**config.mk**
```make
export PLATFORM = asap7
export DESIGN_NAME = norm_packer
export DESIGN_NICKNAME = d
export VERILOG_FILES = /design/src/rtl/norm_packer.sv
export SDC_FILE = /design/constraint.sdc
export NUM_CORES = 2
export LEC_CHECK = 0
export ABC_AREA = 1
export BUFFER_PORTS_ARGS = -buffer_cell BUFx2_ASAP7_75t_R
export CORE_ASPECT_RATIO = 0.5
export CORE_UTILIZATION = 63
export CORNER = BC
export DETAILED_ROUTE_END_ITERATION = 8
export GPL_TIMING_DRIVEN = 1
export PLACE_DENSITY = 0.8
export SLEW_MARGIN = 20
export SYNTH_ARGS = -nofsm -noshare
export SYNTH_HDL_FRONTEND = slang
export SYNTH_SLANG_ARGS = --single-unit
export TNS_END_PERCENT = 5
```
**constraint.sdc**
```tcl
# times in ps, capacitances in fF
create_clock -name clk -period 275 [get_ports clk]
set_input_delay 13.75 -clock clk [delete_from_list [all_inputs] [get_ports clk]]
set_output_delay 13.75 -clock clk [all_outputs]
set_load 0.5 [all_outputs]
```
**src/rtl/norm_packer.sv**
```systemverilog
// norm_packer: packs the two serial normalized streams into COL-wide row pairs
// and queues them in a DEPTH-row FIFO that drains through a valid/ready port.
module norm_packer #(
    parameter int COL   = 8,
    parameter int W_OUT = 16,
    parameter int DEPTH = 4
) (
    input  logic                       clk,
    input  logic                       reset,
    input  logic                       norm_valid,
    input  logic [W_OUT-1:0]           psum_norm_1,
    input  logic [W_OUT-1:0]           psum_norm_2,
    output logic                       m_valid,
    input  logic                       m_ready,
    output logic [COL*W_OUT-1:0]       m_data_1,
    output logic [COL*W_OUT-1:0]       m_data_2,
    output logic [$clog2(DEPTH):0]     level,
    output logic                       overflow,
    output logic [15:0]                rows_out
);

    localparam int AW   = $clog2(DEPTH);
    localparam int IDXW = (COL > 1) ? $clog2(COL) : 1;
    localparam int RW   = COL * W_OUT;

    logic [IDXW-1:0] r_idx;
    logic [RW-1:0]   r_asm_1;
    logic [RW-1:0]   r_asm_2;
    logic [RW-1:0]   r_mem_1 [DEPTH];
    logic [RW-1:0]   r_mem_2 [DEPTH];
    logic [AW:0]     r_wr_ptr;
    logic [AW:0]     r_rd_ptr;
    logic            r_overflow;
    logic [15:0]     r_rows_out;

    logic [RW-1:0]   w_row_1;
    logic [RW-1:0]   w_row_2;
    logic            w_last;
    logic            w_push;
    logic            w_pop;
    logic            w_full;
    logic            w_accept;

    assign w_last   = (r_idx == IDXW'(COL - 1));
    assign w_push   = norm_valid && w_last;
    assign w_full   = (r_wr_ptr[AW] != r_rd_ptr[AW]) &&
                      (r_wr_ptr[AW-1:0] == r_rd_ptr[AW-1:0]);
    assign w_pop    = m_valid && m_ready;
    // A full FIFO still takes a row when the head leaves on the same edge;
    // the freed slot is exactly the one the write pointer addresses.
    assign w_accept = w_push && (!w_full || w_pop);

    assign m_valid  = (r_wr_ptr != r_rd_ptr);
    assign level    = r_wr_ptr - r_rd_ptr;
    assign m_data_1 = r_mem_1[r_rd_ptr[AW-1:0]];
    assign m_data_2 = r_mem_2[r_rd_ptr[AW-1:0]];
    assign overflow = r_overflow;
    assign rows_out = r_rows_out;

    // Completed row: assembly contents with the current beat bypassed into its column.
    always_comb begin
        w_row_1 = r_asm_1;
        w_row_2 = r_asm_2;
        for (int k = 0; k < COL; k++) begin
            if (r_idx == IDXW'(k)) begin
                w_row_1[k*W_OUT +: W_OUT] = psum_norm_1;
                w_row_2[k*W_OUT +: W_OUT] = psum_norm_2;
            end
        end
    end

    // Beat counter and assembly registers; gaps hold everything.
    always_ff @(posedge clk) begin
        if (reset) begin
            r_idx   <= '0;
            r_asm_1 <= '0;
            r_asm_2 <= '0;
        end else if (norm_valid) begin
            r_asm_1 <= w_row_1;
            r_asm_2 <= w_row_2;
            r_idx   <= w_last ? '0 : r_idx + IDXW'(1);
        end
    end

    // Row FIFO storage, pointers and status counters.
    always_ff @(posedge clk) begin
        if (reset) begin
            for (int i = 0; i < DEPTH; i++) begin
                r_mem_1[i] <= '0;
                r_mem_2[i] <= '0;
            end
            r_wr_ptr   <= '0;
            r_rd_ptr   <= '0;
            r_overflow <= 1'b0;
            r_rows_out <= '0;
        end else begin
            if (w_accept) begin
                r_mem_1[r_wr_ptr[AW-1:0]] <= w_row_1;
                r_mem_2[r_wr_ptr[AW-1:0]] <= w_row_2;
                r_wr_ptr <= r_wr_ptr + (AW+1)'(1);
            end
            if (w_push && !w_accept) begin
                r_overflow <= 1'b1;
            end
            if (w_pop) begin
                r_rd_ptr   <= r_rd_ptr + (AW+1)'(1);
                r_rows_out <= r_rows_out + 16'd1;
            end
        end
    end

endmodule
```
==> results.sh <==
export IMPL_min_period_over_period_pct=112
export IMPL_rsz0062_at_grt="yes"
export IMPL_critical_path_top_delay_family="flip-flops"
export IMPL_firstDrtPassIters=7
export IMPL_htree_levels=2
export IMPL_rrSetupSlack_ps=-8
export IMPL_setup_viol=266
export IMPL_ant_nets=0
export IMPL_max_cap_violations=0
export IMPL_yosysTopAreaCell="DFFHQNx1"
export IMPL_grt_max_degree=92
export IMPL_crit_slowest_cell="DFFHQNx3"
export IMPL_post_drt_wl_per_cell_um=2.80
export IMPL_area_growth_pct=7.69
export IMPL_mostFrequentLayoutCell="NAND2x1"
export IMPL_pwr_density_cell_nw_per_um2=12800
export IMPL_max_slew_worst_pin_slew_ps=270
export IMPL_clkSlewWorstSetupHoldPaths_ps=15
export IMPL_path_buf_inv=3
export IMPL_port_buffer_count=312
export IMPL_r2r_end="r_mem_1[0][36]"
export IMPL_finalWeightedCongestion=0.602
export IMPL_cp_start_kind="flop"
export IMPL_die_y_um=31.4
export IMPL_track_usage_pct=15.9
export IMPL_netlist_area_sq_um=1090
export IMPL_numCtsBuffers=58
export IMPL_cts_root_buffer="BUFx16f"
export IMPL_drt_iter0_markers=1578
export IMPL_slew_viol_final=0
export IMPL_cts_buffer_depth=3
export IMPL_synth_cell_types=32
export IMPL_crit_path_max_incr_delay_ps=59
export IMPL_drive_gt1_share_pct=13.6
export IMPL_synth_area_top_cells="DFFHQNx1, NAND2x1, NAND3x1"
export IMPL_crit_path_end="m_data_1[86]"
export IMPL_finalClockSkew_ps=12.8
export IMPL_fmax_mhz=3240
export IMPL_yosysTopAreaCellShare_pct=35.1
export IMPL_holdCritStartpoint="norm_valid"
export IMPL_reg2reg_depth=7
export IMPL_antenna_cells=0
export IMPL_start_util_pct=63.5
export IMPL_drc_errors=0
export IMPL_io_pins=313
export IMPL_slew_headroom_pct=15.7
export IMPL_avgSynthCellArea_sq_um=0.124
export IMPL_required_ps=261
export IMPL_worstPathMaxFanout=48
export IMPL_hold_viol=0
export IMPL_dr_wl_m4_mm=3.58
export IMPL_routed_wl_m3_mm=13.0
export IMPL_core_rowCount=108
export IMPL_clock_sinks=1308
export IMPL_setup_tns_ps=-4349
export IMPL_setup_slack_ps=-33.2
export IMPL_outcome="finished, violations left"
export IMPL_path_class="flop to output port"
export IMPL_grt_pass1_vias=67500
export IMPL_peakVddDrop_v=0.00811
export IMPL_violations="setup timing"
export IMPL_vias_per_cell=8.09
export IMPL_min_period_ps=308
export IMPL_synthCells=8737
export IMPL_coreArea_sq_um=1710
export IMPL_grt_pass1_wl_mm=38.8
export IMPL_hold_path_class="primary input to flop"
export IMPL_worst_path_most_repeated_cell="AO21x1"
export IMPL_die_x_um=60.7
export IMPL_critPathArrivalTime_ps=294
export IMPL_clkLatencyLatePin_ps=83
export IMPL_cp_cell_sequence="INVx8 > BUFx12f > AO21x1 > AO21x1 > NAND2x1 > BUFx2"
export IMPL_ys_seq_area_share_pct=35.1
export IMPL_die_area_sq_um=1900
export IMPL_wl_mm=26.3
export IMPL_yosys_warnings=1
export IMPL_endpoint_kind="output port"
export IMPL_cts_tree="done"
export IMPL_final_nets=9057
export IMPL_final_cell_mix="NAND2x1, DFFHQNx1, AO21x1, INVx1, NAND3x1"
export IMPL_ys_ff_latch=1308
export IMPL_dp_hpwl_mm=17.1
export IMPL_wl_m2_mm=9.14
export IMPL_syn_num_nets=8774
export IMPL_p_leak_nw=753
export IMPL_worstSetupPathDepth=6
export IMPL_grt_overflow=0
export IMPL_num_vias=76000
export IMPL_r2r_start="r_rd_ptr[2]"
export IMPL_holdWs_ps=16.5
-- worst reg2reg max path: stages, from the launching register on --
cell,delay (ps)
DFFHQNx2,52
XNOR2x2,34
NOR2x1,13
AOI21x1,26
BUFx6f,26
BUFx6f,27
NAND3x1,83
OAI21x1,12
-- sequential cells by signal, summed over array words and instances (netlist names), 3 cells and up, named ones only --
register	flops
r_mem_1	512
r_mem_2	512
r_asm_1	128
r_asm_2	128
rows_out	16
r_idx	3
r_rd_ptr	3
r_wr_ptr	3
-- synth_stat cells (all sizes together) --
cell type / count
OA21: 105
XOR2: 8
AOI211: 2
FA: 1
OR2: 3
AO21: 1235
INV: 1142
AND2: 4
XNOR2: 3
NOR3: 256
OR3: 1
NAND3: 818
OAI21: 700
BUF: 745
AOI21: 255
NAND2: 2095
AND3: 9
NOR2: 47
DFFHQN: 1308
-- how the worst min path moves through the flow --
stage                            endpoint  slack (ps)  depth (start not counted)
after CTS                  r_mem_1[2][74]           2                          7
after detailed placement   r_mem_2[0][52]          35                          1
after global placement     r_mem_2[0][80]          35                          1
after floorplan               rows_out[0]          29                          3
after global routing      r_mem_1[3][115]          12                          9
final                          r_asm_2[2]          17                          5
-- final cells by class --
type / count / area, sq um
well taps: 326 / 9.51
repair inverters: 1 / 0.0875
inverters: 1142 / 50.3
clock inverters: 25 / 2.64
repair buffers: 967 / 99.3
clock buffers: 84 / 30.6
multi-input cells: 5542 / 596
flip-flops and latches: 1308 / 382
fillers: 8576 / 540
-- cells by family after synthesis --
kind of cell / synth area share [%]
xor gates and xnor gates: 0.162
buffers and inverters: 10.1
and+or+nand+nor: 33.4
DFF: 35.1
AOI/OAI and AO/OA: 21.2
adders and majority gates: 0.0188
-- through the flow --
stage	instances	total power (W)	setup slack, ps	utilization (%)	area [sq um]
after floorplan	8737	0.00881	44.1	-	1090
final	9395	0.0149	-33.2	68.4	1170
after detailed placement	9071	0.00906	6.06	64.9	1110
after CTS	9365	0.0149	-31.7	68.1	1160
after global placement	9071	0.00905	10.9	64.9	1110
after global routing	9395	0.0151	-33.7	68.4	1170
-- metal layers --
| metal | vias up | GRT usage, % | share of wire (%) |
|---|---|---|---|
| M1 | 28300 | - | - |
| M2 | 41700 | 39.3 | 35 |
| M3 | 5378 | 32.8 | 49 |
| M4 | 588 | 3.02 | 14 |
| M5 | 9 | 2.18 | 2.2 |
| M6 | 0 | 0 | 0.049 |
| M7 | - | 0 | 0 |
-- power breakdown --
part	internal, W	total [W]	switching (W)
logic	0.000421	0.00156	0.00114
registers	0.00725	0.00732	0.0000697
clock network	0.00340	0.00605	0.00265
total	0.0111	0.0149	0.00386
-- what timing repair did --
action / CTS / global route
setup endpoints to repair: 256 / 284
resized for setup: 175 / 67
setup buffers: 19 / 19
gates cloned: 18 / 12
hold buffers: 148 / 0
pin swaps: 40 / 53
hold endpoints to repair: 906 / 0
(Power assumes the default switching activity.)
